### src/rtl/grant_sequencer_if.sv
// Handshake bundle between the grant sequencer, its request sources and the
// external priority arbiter that turns req_vec into a one-hot gnt.
interface grant_sequencer_if;
  logic [7:0] req_set;
  logic [7:0] req_vec;
  logic [7:0] gnt;
  logic       grant_valid;
  logic [2:0] grant_id;
  logic       done;
  logic       err;
  logic [7:0] served_cnt;

  modport slave (
    input  req_set,
    input  gnt,
    output req_vec,
    output grant_valid,
    output grant_id,
    output done,
    output err,
    output served_cnt
  );

  modport master (
    output req_set,
    output gnt,
    input  req_vec,
    input  grant_valid,
    input  grant_id,
    input  done,
    input  err,
    input  served_cnt
  );
endinterface

### src/rtl/grant_sequencer.sv
// Accumulates per-client requests, accepts one arbiter grant at a time and
// serves the granted client for HOLD cycles followed by a one-cycle done.
module grant_sequencer #(
  parameter int unsigned HOLD = 4
) (
  input  logic              clk,
  input  logic              rst_n,
  grant_sequencer_if.slave  bus
);

  typedef enum logic [1:0] {
    IDLE  = 2'd0,
    SERVE = 2'd1,
    DONE  = 2'd2
  } state_t;

  localparam logic [3:0] HOLD_LAST = 4'(HOLD - 1);

  state_t     state_reg, state_next;
  logic [7:0] pending_reg, pending_next;
  logic [3:0] count_reg, count_next;
  logic [2:0] grant_id_reg, grant_id_next;
  logic [7:0] served_reg, served_next;
  logic [7:0] clr;
  logic       err_flag;

  logic       gnt_onehot;
  logic       gnt_covered;
  logic [2:0] gnt_enc;

  // Bit b of the binary index is the OR of every grant line whose index has bit b set.
  function automatic logic [7:0] enc_mask(input int b);
    logic [7:0] m;
    m = '0;
    for (int j = 0; j < 8; j++) begin
      m[j] = ((j >> b) & 1) == 1;
    end
    return m;
  endfunction

  genvar gi;
  generate
    for (gi = 0; gi < 3; gi++) begin : g_enc
      assign gnt_enc[gi] = |(bus.gnt & enc_mask(gi));
    end
    // A fresh request on a bit wins over the clear issued in the same cycle.
    for (gi = 0; gi < 8; gi++) begin : g_pending
      assign pending_next[gi] = bus.req_set[gi] | (pending_reg[gi] & ~clr[gi]);
    end
  endgenerate

  assign gnt_onehot  = (bus.gnt != 8'd0) && ((bus.gnt & (bus.gnt - 8'd1)) == 8'd0);
  assign gnt_covered = (bus.gnt & ~pending_reg) == 8'd0;

  always_comb begin
    state_next    = state_reg;
    count_next    = count_reg;
    grant_id_next = grant_id_reg;
    served_next   = served_reg;
    clr           = '0;
    err_flag      = 1'b0;
    case (state_reg)
      IDLE: begin
        if (pending_reg != 8'd0) begin
          if (gnt_onehot && gnt_covered) begin
            grant_id_next = gnt_enc;
            clr           = bus.gnt;
            count_next    = HOLD_LAST;
            state_next    = SERVE;
          end else begin
            err_flag = 1'b1;
          end
        end
      end
      SERVE: begin
        if (count_reg == 4'd0) begin
          served_next = served_reg + 8'd1;
          state_next  = DONE;
        end else begin
          count_next = count_reg - 4'd1;
        end
      end
      DONE: begin
        state_next = IDLE;
      end
      default: begin
        state_next = IDLE;
      end
    endcase
  end

  always_ff @(posedge clk or negedge rst_n) begin
    if (!rst_n) begin
      state_reg    <= IDLE;
      pending_reg  <= '0;
      count_reg    <= '0;
      grant_id_reg <= '0;
      served_reg   <= '0;
    end else begin
      state_reg    <= state_next;
      pending_reg  <= pending_next;
      count_reg    <= count_next;
      grant_id_reg <= grant_id_next;
      served_reg   <= served_next;
    end
  end

  // served_cnt steps on entry to DONE so it is already current while done is high.
  assign bus.req_vec     = pending_reg;
  assign bus.grant_valid = (state_reg == SERVE);
  assign bus.grant_id    = grant_id_reg;
  assign bus.done        = (state_reg == DONE);
  assign bus.err         = err_flag;
  assign bus.served_cnt  = served_reg;

  err_done_exclusive: assert property (@(posedge clk) disable iff (!rst_n)
    !(bus.err && bus.done));

  grant_id_stable: assert property (@(posedge clk) disable iff (!rst_n)
    (bus.grant_valid && $past(bus.grant_valid)) |-> $stable(bus.grant_id));

endmodule

### src/flat_wrapper.sv
// flat-port wrapper written by rule: the top's interface ports become plain ports
module grant_sequencer_flat 
#(
  parameter int unsigned HOLD = 4
)
  (clk, rst_n, bus_req_set, bus_gnt, bus_req_vec, bus_grant_valid, bus_grant_id, bus_done, bus_err, bus_served_cnt);
  grant_sequencer_if bus_i ();
  input  logic clk;
  input  logic rst_n;
  input wire logic [$bits(bus_i.req_set)-1:0] bus_req_set;
  input wire logic [$bits(bus_i.gnt)-1:0] bus_gnt;
  output wire logic [$bits(bus_i.req_vec)-1:0] bus_req_vec;
  output wire logic [$bits(bus_i.grant_valid)-1:0] bus_grant_valid;
  output wire logic [$bits(bus_i.grant_id)-1:0] bus_grant_id;
  output wire logic [$bits(bus_i.done)-1:0] bus_done;
  output wire logic [$bits(bus_i.err)-1:0] bus_err;
  output wire logic [$bits(bus_i.served_cnt)-1:0] bus_served_cnt;
  assign bus_i.req_set = bus_req_set;
  assign bus_i.gnt = bus_gnt;
  assign bus_req_vec = bus_i.req_vec;
  assign bus_grant_valid = bus_i.grant_valid;
  assign bus_grant_id = bus_i.grant_id;
  assign bus_done = bus_i.done;
  assign bus_err = bus_i.err;
  assign bus_served_cnt = bus_i.served_cnt;
  grant_sequencer #(.HOLD(HOLD)) u_core (.clk(clk), .rst_n(rst_n), .bus(bus_i));
endmodule
### config.mk
export PLATFORM = asap7
export DESIGN_NAME = grant_sequencer_flat
export DESIGN_NICKNAME = d
export VERILOG_FILES = /design/src/rtl/grant_sequencer_if.sv /design/src/rtl/grant_sequencer.sv /design/src/flat_wrapper.sv
export SDC_FILE = /design/constraint.sdc
export NUM_CORES = 1
export LEC_CHECK = 0
export ABC_AREA = 1
export BUFFER_PORTS_ARGS = -buffer_cell BUFx2_ASAP7_75t_R
export CAP_MARGIN = 10
export CORE_ASPECT_RATIO = 1.75
export CORE_UTILIZATION = 35
export CORNER = WC
export CTS_BUF_LIST = BUFx8_ASAP7_75t_R
export DETAILED_ROUTE_END_ITERATION = 6
export PLACE_DENSITY_LB_ADDON = 0.2
export SETUP_SLACK_MARGIN = 30.0
export SLEW_MARGIN = 20
export SYNTH_ARGS = -nofsm -noshare
export SYNTH_HDL_FRONTEND = slang
export SYNTH_SLANG_ARGS = --single-unit
### constraint.sdc
# times in ps, capacitances in fF
create_clock -name clk -period 480 [get_ports clk]
set_input_delay 48 -clock clk [delete_from_list [all_inputs] [get_ports clk]]
set_output_delay 48 -clock clk [all_outputs]
set_load 2 [all_outputs]
==> results of run 1 <==
-- logic make-up (layout without fill, tap and decap cells) --
kind of cell	Yosys count	after routing	share of synthesized area
and+or+nand+nor	71	71	0.3306
buffers and inverters	46	92	0.09344
AOI/OAI and AO/OA	31	31	0.1443
DFF	25	25	0.3844
xor gates and xnor gates	7	7	0.04554
other	1	25	0.001774
-- layout make-up --
type	instances	area, um^2	share of cell area
Tie cell	25	1.094	0.03459
Clock inverter	1	0.04374	0.001384
Multi-Input combinational cell	109	12.96	0.4101
Tap cell	80	2.333	0.07380
Inverter	45	2.041	0.06458
Clock buffer	3	0.5249	0.01661
Sequential cell	25	9.477	0.2998
Timing Repair Buffer	43	3.135	0.09917
-- tightest hold or removal path, delay by kind of cell --
kind          cells  cell delay, ps
simple gates      1              12
buf+inv           2              35
-- stage by stage --
stage | hold WS (ps) | util | std cells | cell area, um^2 | setup WS, ps
6_report | 4.759 | 0.4632 | 331 | 31.61 | 51.03
5_1_grt | 3.835 | 0.4632 | 331 | 31.61 | 34.61
4_1_cts | 4.966 | 0.4571 | 327 | 31.19 | 37.98
3_5_place_dp | 79.88 | 0.4487 | 323 | 30.62 | 92.26
3_3_place_gp | 79.56 | 0.4487 | 323 | 30.62 | 90.01
2_1_floorplan | 19.75 | - | 205 | 25.70 | 119.2
-- layer usage --
layer / global-route usage / vias up / share of wire
M7: 0 / - / 0
M6: 0 / 0 / 0
M5: 0.03039 / 0 / 0.059
M4: 0.01815 / 26 / 0.070
M3: 0.1170 / 56 / 0.53
M2: 0.09760 / 832 / 0.33
M1: - / 653 / -
-- power by group --
| group | internal, mW | switching, mW | total (mW) |
|---|---|---|---|
| sequential | 0.0515 | 0.00653 | 0.0581 |
| clock | 0.0170 | 0.0153 | 0.0323 |
| combinational | 0.0246 | 0.0375 | 0.0623 |
| total | 0.0931 | 0.0593 | 0.153 |
-- worst paths after layout --
kind	endpoint	slack (ps)
worst max-delay path	bus_err	51
worst min-delay path	u_core.bus.req_vec[7]$_DFF_PN0_	5
worst max register to register	u_core.count_reg[0]$_DFFE_PN0P_	81
worst min register to register	u_core.bus.grant_id[2]$_DFFE_PN0P_	83
max in group asynchronous	u_core.bus.grant_id[2]$_DFFE_PN0P_	435
min in group asynchronous	u_core.bus.served_cnt[7]$_DFFE_PN0P_	10
-- cells in the final DEF, fill, tap and decap left out --
cell | netlist | final
AND2x2_ASAP7_75t_R | 5 | 5
AND2x4_ASAP7_75t_R | 1 | 1
AND3x1_ASAP7_75t_R | 2 | 2
AND3x2_ASAP7_75t_R | 1 | 1
AND3x4_ASAP7_75t_R | 1 | 1
AND4x1_ASAP7_75t_R | 1 | 1
AND5x1_ASAP7_75t_R | 1 | 1
AO21x1_ASAP7_75t_R | 2 | 2
AOI211x1_ASAP7_75t_R | 1 | 1
AOI21x1_ASAP7_75t_R | 7 | 7
BUFx2_ASAP7_75t_R | 0 | 43
BUFx8_ASAP7_75t_R | 0 | 3
DFFASRHQNx1_ASAP7_75t_R | 25 | 25
INVx1_ASAP7_75t_R | 40 | 41
INVx2_ASAP7_75t_R | 5 | 5
NAND2x1_ASAP7_75t_R | 26 | 26
NAND2x2_ASAP7_75t_R | 12 | 12
NAND3x2_ASAP7_75t_R | 1 | 2
NOR2x1_ASAP7_75t_R | 7 | 7
NOR2x2_ASAP7_75t_R | 10 | 10
NOR3x1_ASAP7_75t_R | 2 | 2
OA21x2_ASAP7_75t_R | 4 | 4
OAI21x1_ASAP7_75t_R | 17 | 17
TIEHIx1_ASAP7_75t_R | 1 | 25
XOR2x2_ASAP7_75t_R | 7 | 7
-- timing repair --
action	4_1_cts	5_1_grt
gates resized for setup	0	1
setup endpoints to repair	0	1
setup buffers	0	4
==> Implementation_results.wiki, run 1 <==
{| class="wikitable"
! Metric !! Value
|-
| Outcome || finished clean
|-
| Area leader, netlist || DFFASRHQNx1_ASAP7_75t_R
|-
| Worst skew pair latency || ~67 ps
|-
| Estimated wirelength of the detail-placed design || 365.1 um
|-
| Leakage power total || 339.7 nW
|-
| Type of element launching the critical path || flip-flop
|-
| Worst path slowest cell || DFFASRHQNx1_ASAP7_75t_R
|-
| Final-report max-slew violation count || 0
|-
| Number of detailed-route iterations in the first pass || 3
|-
| Max-cap violations || 0
|-
| Number of top-level pins || 40
|-
| Detail-routed via count per cell || 4.734
|-
| Setup repair after global routing missed its margin || false
|-
| Timing startpoint of the critical path || u_core.bus.req_vec[1]$_DFF_PN0_
|-
| Root cell of the clock tree || BUFx8_ASAP7_75t_R
|-
| Final cycle utilization of the critical path || 0.8937
|-
| CTS sink count || 25
|-
| Hold WC Path Type || primary input to flip-flop
|-
| Vias in the first global route || 1639
|-
| Final routed wirelength across all metal layers || 427 um
|-
| Count of H-tree levels built during CTS || 1
|-
| Cell area after synthesis || approximately 25 um^2
|-
| Proportion of netlist area held by the largest area contributor || 0.3844
|-
| Fmax || 2331 MHz
|-
| Routed length on M4 || 30 um
|-
| Fin Clk Skew || 3.596 ps
|-
| Relative max-transition margin || 0.4625
|-
| Site row count || 40
|-
| Launch instance of the worst register-to-register path || u_core.bus.req_vec[2]$_DFF_PN0_
|-
| Async set-reset flop share out of synthesis || 1.000
|-
| Post-synthesis sequential area ratio || 0.3844
|-
| Final routed wire length divided by cell count || 1.290 um
|-
| IO Port Bufs || 39
|-
| Initial Util || 0.3613
|-
| Post-synthesis area per instance || 0.1362 um^2
|-
| Largest delay share family, worst path || simple AND/OR/NAND/NOR gates
|-
| Final total power || 0.1528 mW
|-
| Final nets || 270
|-
| Count of vias placed by the detailed router || 1567
|-
| Core footprint || around 70 um^2
|-
| Flops & latches, synth || 25
|-
| TritonCTS clock tree || built
|-
| Capturing element type of the critical path || primary output
|-
| CP max stage delay || 105 ps
|-
| Area growth from synthesis to final layout || 28.21%
|-
| Chip height || 13.10 um
|-
| Layout filler cell count || just over 400
|-
| M2 wire length || roughly 140 um
|-
| Start point of the worst min-delay path || bus_req_set[7]
|-
| RD Place Congestion || slightly above 0.5
|-
| Buf/Inv on CP || 1
|-
| Starting DRC count in detailed routing || 3
|-
| Cell breakdown of the critical path || NAND2x1 > NAND2x1 > NOR2x1 > NAND3x2 > NOR2x1 > NOR3x1 > BUFx2
|-
| M3 routed WL || 228 um
|-
| Number of nets with antenna violations after detailed routing || 0
|-
| Depth of the worst register-to-register path || 9
|-
| Clock transition at path regs || 27 ps
|-
| Data arrival time of the worst path || 381 ps
|-
| TritonCTS Buffers || 3
|-
| Antenna diode count || 0
|-
| Total GRT Usage || 0.05381
|-
| Maximum fanout count along the critical path || 3
|-
| Synthesis warning total || 1
|-
| Setup Total Neg Slack || 0 ps
|-
| Pin count of the biggest net entering global routing || 26
|-
| First-pass GRT wire length || 716 um
|-
| Die area || around 110 um^2
|-
| Total of endpoints with negative setup slack in the final report || 0
|-
| Distinct cell type count of the synthesized netlist || 25
|-
| Cts-stage hold buffer count || 0
|-
| Ranking of synthesized cells by instance count || 40 x INVx1_ASAP7_75t_R, 26 x NAND2x1_ASAP7_75t_R, 25 x DFFASRHQNx1_ASAP7_75t_R
|-
| Largest cells by area after synthesis || DFFASRHQNx1_ASAP7_75t_R 38%, NAND2x1_ASAP7_75t_R 9.2%, OAI21x1_ASAP7_75t_R 8.0%
|-
| Worst IR drop on VDD || 0.001941 V
|-
| CTS max path bufs || 2
|-
| Measured slew at the worst slew-check pin || 172.0 ps
|-
| Residual DRC || 0
|-
| Minimum period implied by the final worst setup slack || 429.0 ps
|-
| Share of post-route cells with drive strength above 1 || 0.3745
|-
| Critical path start-end classification || flip-flop to primary output
|-
| Min-Delay Path Depth || 3
|-
| Number of gates on the worst path with buffers counted || 7
|-
| PwrDens || 4834 mW/mm^2
|-
| Most common cell in the synthesized netlist || INVx1_ASAP7_75t_R
|-
| Gate Count Post-Synth || between 150 and 200
|-
| CP Data Required Time || ~430 ps
|-
| Commonest register cell after synthesis || DFFASRHQNx1_ASAP7_75t_R
|-
| Final-report hold violation count || 0
|-
| X dimension of the die || 8.344 um
|-
| Total congestion overflow || 0
|}
Note: power is estimated with default switching activity, not from simulation.
==> run 2, diff against run 1 <==
--- a/config.mk
+++ b/config.mk
@@ -7,8 +7,7 @@
 export LEC_CHECK = 0
 export ABC_AREA = 1
 export BUFFER_PORTS_ARGS = -buffer_cell BUFx2_ASAP7_75t_R
-export CAP_MARGIN = 10
-export CORE_ASPECT_RATIO = 1.75
+export CORE_ASPECT_RATIO = 1.25
 export CORE_UTILIZATION = 35
 export CORNER = WC
 export CTS_BUF_LIST = BUFx8_ASAP7_75t_R
==> constraint.sdc (replaced) <==
# times in ps, capacitances in fF
create_clock -name clk -period 480 [get_ports clk]
set_input_delay 48 -clock clk [delete_from_list [all_inputs] [get_ports clk]]
set_output_delay 48 -clock clk [all_outputs]
set_load 1 [all_outputs]
==> run 2 against run 1 <==
Net effect: core utilization down 1.2 points; critical path type unchanged; worst hold slack improved by 1.4 ps; register-to-register slack improved by 18 ps; total power decreased by 2.3%; wire length decreased by 5.4%; die area is 1.0% lower; non-clock buffer count down 4; critical path depth did not move; count of clock-buffer cells in the layout did not move; global-route usage decreased by 0.32 points; design area fell by 2.4%; combinational power down 4.7%.
==> Implementation_results.wiki, run 2 (synthesized netlist as in run 1, its figures left out) <==
{| class="wikitable"
! Metric !! Value
|-
| Outcome || finished clean
|-
| Min-Delay Path Depth || 3
|-
| Post-Place Setup Slack || 97.47 ps
|-
| Fmax || 2336 MHz
|-
| CTS max path bufs || 2
|-
| PwrDens || 4839 mW/mm^2
|-
| Depth of the worst register-to-register path || 6
|-
| Final routed wirelength across all metal layers || 404 um
|-
| X dimension of the die || 9.506 um
|-
| Reported net switching power || around 0.056 mW
|-
| Commonest cells after routing, fill and taps aside || 41 x INVx1_ASAP7_75t_R, 39 x BUFx2_ASAP7_75t_R, 26 x NAND2x1_ASAP7_75t_R
|-
| RD Place Congestion || 0.4921
|-
| Critical path start-end classification || flip-flop to primary output
|-
| Relative max-transition margin || 0.4729
|-
| Capturing element type of the critical path || primary output
|-
| Final nets || approximately 270
|-
| Number of detailed-route iterations in the first pass || 3
|-
| First-pass GRT wire length || 679 um
|-
| CTS sink count || 25
|-
| TritonCTS clock tree || built
|-
| CP Data Required Time || 432 ps
|-
| Type of element launching the critical path || flip-flop
|-
| Total of endpoints with negative setup slack in the final report || 0
|-
| Final cycle utilization of the critical path || 0.8918
|-
| Antenna diode count || 0
|-
| Hold WC Path Type || primary input to flip-flop
|-
| Placed inst area || 30.27 um^2
|-
| Pin count of the biggest net entering global routing || 26
|-
| Estimated wirelength of the detail-placed design || 349.2 um
|-
| Combinational power share || 0.398
|-
| Layout filler cell count || roughly 400
|-
| Share of post-route cells with drive strength above 1 || 0.3603
|-
| Final-report hold violation count || 0
|-
| Residual DRC || 0
|-
| Maximum fanout count along the critical path || 3
|-
| Data arrival time of the worst path || 380 ps
|-
| Root cell of the clock tree || BUFx8_ASAP7_75t_R
|-
| Minimum period implied by the final worst setup slack || around 430 ps
|-
| Max-cap violations || 0
|-
| Initial Util || 0.3604
|-
| Vias in the first global route || approximately 1.6k
|-
| Worst skew pair latency || around 65 ps
|-
| Clock transition at path regs || around 25 ps
|-
| Non-filler cells in the finished layout || ~320
|-
| Total GRT Usage || 0.05060
|-
| Count of H-tree levels built during CTS || 1
|-
| Post-route setup slack || 51.93 ps
|-
| Number of top-level pins || 40
|-
| Setup Total Neg Slack || 0 ps
|-
| Fraction of power spent switching nets || 0.3749
|-
| Core footprint || 68.41 um^2
|-
| Die area || between 100 and 150 um^2
|-
| Share of total power in the clock network || 0.212
|-
| Cell area after layout || between 30 and 40 um^2
|-
| Count of vias placed by the detailed router || around 1.5k
|-
| Setup fix buffers added after clock tree synthesis || 0
|-
| Cell total after placement || 311
|-
| TritonCTS Buffers || 3
|-
| Fin Clk Skew || 2.878 ps
|-
| Measured slew at the worst slew-check pin || around 170 ps
|-
| IO Port Bufs || 39
|-
| Starting DRC count in detailed routing || 12
|-
| Chip height || between 10 and 15 um
|-
| Number of nets with antenna violations after detailed routing || 0
|-
| Final-report max-slew violation count || 0
|-
| Leading cell type in the layout, fill and taps excluded || INVx1_ASAP7_75t_R
|-
| Setup repair after global routing missed its margin || false
|-
| Sequential power share || 0.390
|-
| Cts-stage hold buffer count || 0
|-
| Site row count || 34
|-
| Total congestion overflow || 0
|-
| Worst IR drop on VDD || 0.001252 V
|-
| Total internal power || 0.09295 mW
|-
| Leakage power total || 330.0 nW
|-
| Number of instances resized during post-cts repair || 0
|-
| Area growth from synthesis to final layout || 25.07%
|-
| Detail-routed via count per cell || 4.883
|-
| Final routed wire length divided by cell count || 1.283 um
|}
## run 2: changes by cell type in the layout (fill, tap and decap cells not counted), sizes merged
cell	change
BUF	-4
## run 2: path summary, 6_finish.rpt
| check | to | from | slack (ps) |
|---|---|---|---|
| worst min-delay path | u_core.bus.req_vec[7]$_DFF_PN0_ | bus_req_set[7] | 6 |
| worst min register to register | u_core.bus.grant_id[2]$_DFFE_PN0P_ | u_core.bus.grant_id[2]$_DFFE_PN0P_ | 82 |
| worst max register to register | u_core.bus.served_cnt[4]$_DFFE_PN0P_ | u_core.count_reg[1]$_DFFE_PN0P_ | 100 |
| worst max-delay path | bus_err | u_core.bus.req_vec[0]$_DFF_PN0_ | 52 |
| min in group asynchronous | u_core.bus.served_cnt[7]$_DFFE_PN0P_ | rst_n | 9 |
| max in group asynchronous | u_core.count_reg[0]$_DFFE_PN0P_ | rst_n | 434 |
## run 2: final cells by class
| type | count | area, um^2 | area share |
|---|---|---|---|
| clock buffers | 3 | 0.5249 | 0.01702 |
| flip-flops and latches | 25 | 9.477 | 0.3073 |
| well taps | 68 | 1.983 | 0.06430 |
| clock inverters | 1 | 0.04374 | 0.001418 |
| multi-input cells | 109 | 12.83 | 0.4161 |
| repair buffers | 39 | 2.843 | 0.09220 |
| tie cells | 25 | 1.094 | 0.03546 |
| inverters | 45 | 2.041 | 0.06619 |
## run 2: metrics by stage
stage / hold WS [ps] / power, mW / utilization
6_report: 6.114 / 0.1492 / 0.4508
3_3_place_gp: 79.60 / 0.1193 / 0.4425
3_5_place_dp: 79.38 / 0.1196 / 0.4425
5_1_grt: 5.612 / 0.1563 / 0.4508
2_1_floorplan: 19.75 / 0.1045 / -
4_1_cts: 5.753 / 0.1511 / 0.4508
## run 2: routing by layer
layer,track usage,vias up,routed length (um),share of wire
M3,0.1044,62,200,0.50
M4,0.01885,27,29,0.072
M7,0,-,0,0
M1,-,646,-,-
M5,0.02682,0,26,0.064
M2,0.09787,803,146,0.36
M6,0,0,0,0
## run 2: worst max-delay path, cell delays in order, from the launching register on
cell and delay, ps:
DFFASRHQNx1_ASAP7_75t_R 105, NAND2x1_ASAP7_75t_R 29, NAND2x1_ASAP7_75t_R 18, NOR2x1_ASAP7_75t_R 34, NAND3x1_ASAP7_75t_R 32, NOR2x1_ASAP7_75t_R 32
NOR3x1_ASAP7_75t_R 29, BUFx2_ASAP7_75t_R 35
## run 2: power by group through the flow
stage	Sequential, mW	Clock, mW	Combinational [mW]
after floorplan	0.0585	0	0.0460
after global placement	0.0592	0	0.0601
after detailed placement	0.0592	0	0.0604
after CTS	0.0584	0.0324	0.0603
after global routing	0.0591	0.0337	0.0635
final	0.0582	0.0316	0.0594
==> run 3, diff against run 2 <==
--- a/config.mk
+++ b/config.mk
@@ -7,8 +7,7 @@
 export LEC_CHECK = 0
 export ABC_AREA = 1
 export BUFFER_PORTS_ARGS = -buffer_cell BUFx2_ASAP7_75t_R
-export CORE_ASPECT_RATIO = 1.25
-export CORE_UTILIZATION = 35
+export CORE_UTILIZATION = 45
 export CORNER = WC
 export CTS_BUF_LIST = BUFx8_ASAP7_75t_R
 export DETAILED_ROUTE_END_ITERATION = 6
==> run 3 against run 2 <==
Net effect: sequential share of layout area is 0.25 points higher; total power is 0.66% higher; count of clock-buffer cells in the layout stayed put; first-iteration DRC count is 83% lower; wire length is 3.0% lower; flip-flop and latch count stayed put; critical endpoint unchanged; largest power group unchanged.
==> Implementation_results.wiki, run 3 (synthesized netlist as in run 1, its figures left out) <==
{| class="wikitable"
! Metric !! Value
|-
| Leading cell type in the layout, fill and taps excluded || BUFx2_ASAP7_75t_R
|-
| Start point of the worst min-delay path || bus_req_set[7]
|-
| Depth of the worst register-to-register path || 6
|-
| Detail-routed via count per cell || 5.208
|-
| CP max stage delay || 106 ps
|-
| Pin count of the biggest net entering global routing || 26
|-
| Final nets || about 270
|-
| Cell breakdown of the critical path || NAND2x1 > NAND2x1 > NOR2x1 > NAND3x1 > NOR2x1 > NOR3x1 > BUFx2
|-
| Max-cap violations || 0
|-
| Share of total power in the clock network || 0.215
|-
| Data arrival time of the worst path || approximately 380 ps
|-
| Final-report hold violation count || 0
|-
| Post-route setup slack || 49.98 ps
|-
| Initial Util || 0.4605
|-
| Total congestion overflow || 0
|-
| Non-filler cells in the finished layout || 303
|-
| Final-report max-slew violation count || 0
|-
| Residual DRC || 0
|-
| Launch instance of the worst register-to-register path || u_core.count_reg[1]$_DFFE_PN0P_
|-
| Root cell of the clock tree || BUFx8_ASAP7_75t_R
|-
| Chip height || 9.401 um
|-
| Relative max-transition margin || 0.4682
|-
| TritonCTS clock tree || built
|-
| Measured slew at the worst slew-check pin || 170.2 ps
|-
| Critical path start-end classification || flip-flop to primary output
|-
| Minimum period implied by the final worst setup slack || ~430 ps
|-
| Final cycle utilization of the critical path || 0.8959
|-
| Setup repair after global routing missed its margin || false
|-
| Clock transition at path regs || 26 ps
|-
| Final routed wirelength across all metal layers || ~390 um
|-
| Hold WC Path Type || primary input to flip-flop
|-
| Core footprint || 53.54 um^2
|-
| Combinational power share || 0.397
|-
| Total GRT Usage || 0.05992
|-
| Vias in the first global route || between 1.5k and 2k
|-
| Setup Total Neg Slack || 0 ps
|-
| Reg-to-reg setup timing slack || 99 ps
|-
| Timing startpoint of the critical path || u_core.bus.req_vec[5]$_DFF_PN0_
|-
| Reported net switching power || 0.05678 mW
|-
| Commonest cells after routing, fill and taps aside || 41 x BUFx2_ASAP7_75t_R, 40 x INVx1_ASAP7_75t_R, 26 x NAND2x1_ASAP7_75t_R
|-
| Total of endpoints with negative setup slack in the final report || 0
|-
| Fmax || 2325 MHz
|-
| Estimated wirelength of the detail-placed design || 332.3 um
|-
| Post-Place Setup Slack || roughly 94 ps
|-
| CP Data Required Time || about 430 ps
|-
| Die area || 88.38 um^2
|-
| Outcome || finished clean
|-
| X dimension of the die || 9.401 um
|-
| Worst skew pair latency || between 60 and 70 ps
|-
| Number of detailed-route iterations in the first pass || 2
|-
| Antenna diode count || 0
|-
| TritonCTS Buffers || 3
|-
| Reg-to-reg endpoint || u_core.bus.served_cnt[4]$_DFFE_PN0P_
|-
| Number of top-level pins || 40
|-
| Share of post-route cells with drive strength above 1 || 0.3695
|-
| Maximum fanout count along the critical path || 3
|-
| Fraction of power spent switching nets || 0.3780
|-
| Worst IR drop on VDD || about 0.0013 V
|-
| Cell total after placement || 297
|-
| CTS sink count || 25
|-
| Area growth from synthesis to final layout || 24.07%
|-
| Site row count || 27
|-
| Count of vias placed by the detailed router || 1578
|-
| Last element of the critical path || bus_err
|-
| IO Port Bufs || 39
|-
| Final routed wire length divided by cell count || 1.294 um
|-
| Fin Clk Skew || approximately 3 ps
|-
| Total internal power || just over 0.09 mW
|-
| Starting DRC count in detailed routing || 2
|-
| Capturing element type of the critical path || primary output
|-
| Leakage power total || between 300 and 400 nW
|-
| Sequential power share || 0.389
|-
| Count of H-tree levels built during CTS || 1
|-
| CTS max path bufs || 2
|-
| Number of nets with antenna violations after detailed routing || 0
|-
| RD Place Congestion || 0.5276
|-
| Type of element launching the critical path || flip-flop
|-
| First-pass GRT wire length || roughly 700 um
|-
| Worst path slowest cell || DFFASRHQNx1_ASAP7_75t_R
|-
| Number of instances resized during post-cts repair || 0
|-
| PwrDens || 4910 mW/mm^2
|}
[run 3: worst min path at each step]
stage                                         endpoint  slack, ps  cells after the start
floorplan           u_core.bus.grant_id[0]$_DFFE_PN0P_         20                      0
global placement       u_core.bus.req_vec[6]$_DFF_PN0_         79                      3
detailed placement     u_core.bus.req_vec[6]$_DFF_PN0_         81                      3
CTS                    u_core.bus.req_vec[6]$_DFF_PN0_          7                      3
global route           u_core.bus.req_vec[7]$_DFF_PN0_          9                      3
finish                 u_core.bus.req_vec[7]$_DFF_PN0_          7                      3
[run 3: power by group through the flow]
stage	sequential [mW]	clock (mW)	combinational, mW
2_1_floorplan	0.0585	0	0.0460
6_report	0.0584	0.0323	0.0596
4_1_cts	0.0585	0.0328	0.0601
5_1_grt	0.0589	0.0340	0.0632
3_3_place_gp	0.0593	0	0.0600
3_5_place_dp	0.0595	0	0.0599
[run 3: layout make-up]
cell class | count | area [um^2]
tie cells | 25 | 1.094
inverters | 45 | 2.041
multi-input cells | 109 | 12.83
flip-flops and latches | 25 | 9.477
clock inverters | 1 | 0.05832
fillers | 312 | 22.95
repair buffers | 41 | 2.989
clock buffers | 3 | 0.5249
well taps | 54 | 1.575
[run 3: critical path: cells and delay by family, from the launching register on]
family	cells	cell delay, ps
buffers and inverters	1	35
flip-flops	1	106
AND/OR/NAND/NOR	6	175
[run 3: metrics by stage]
stage | total power, mW | instance area [um^2] | util | hold slack (ps)
finish | 0.1502 | 30.59 | 0.5714 | 7.393
global placement | 0.1192 | 29.86 | 0.5577 | 79.30
floorplan | 0.1045 | 25.70 | - | 19.75
CTS | 0.1513 | 30.44 | 0.5686 | 7.366
global route | 0.1561 | 30.59 | 0.5714 | 8.583
detailed placement | 0.1194 | 29.86 | 0.5577 | 81.25
[run 3: per-layer routing]
metal	share of wire	wire [um]	vias to the layer above	global-route usage
M6	0	0	0	0
M7	0	0	-	0
M1	-	-	651	-
M4	0.082	32	26	0.02189
M5	0.059	23	0	0.02824
M3	0.47	186	70	0.1144
M2	0.38	149	831	0.1296
[run 3: timing repair]
item                       4_1_cts  5_1_grt
setup endpoints to repair        0        1
setup buffers                    0        2
hold buffers                     0        0
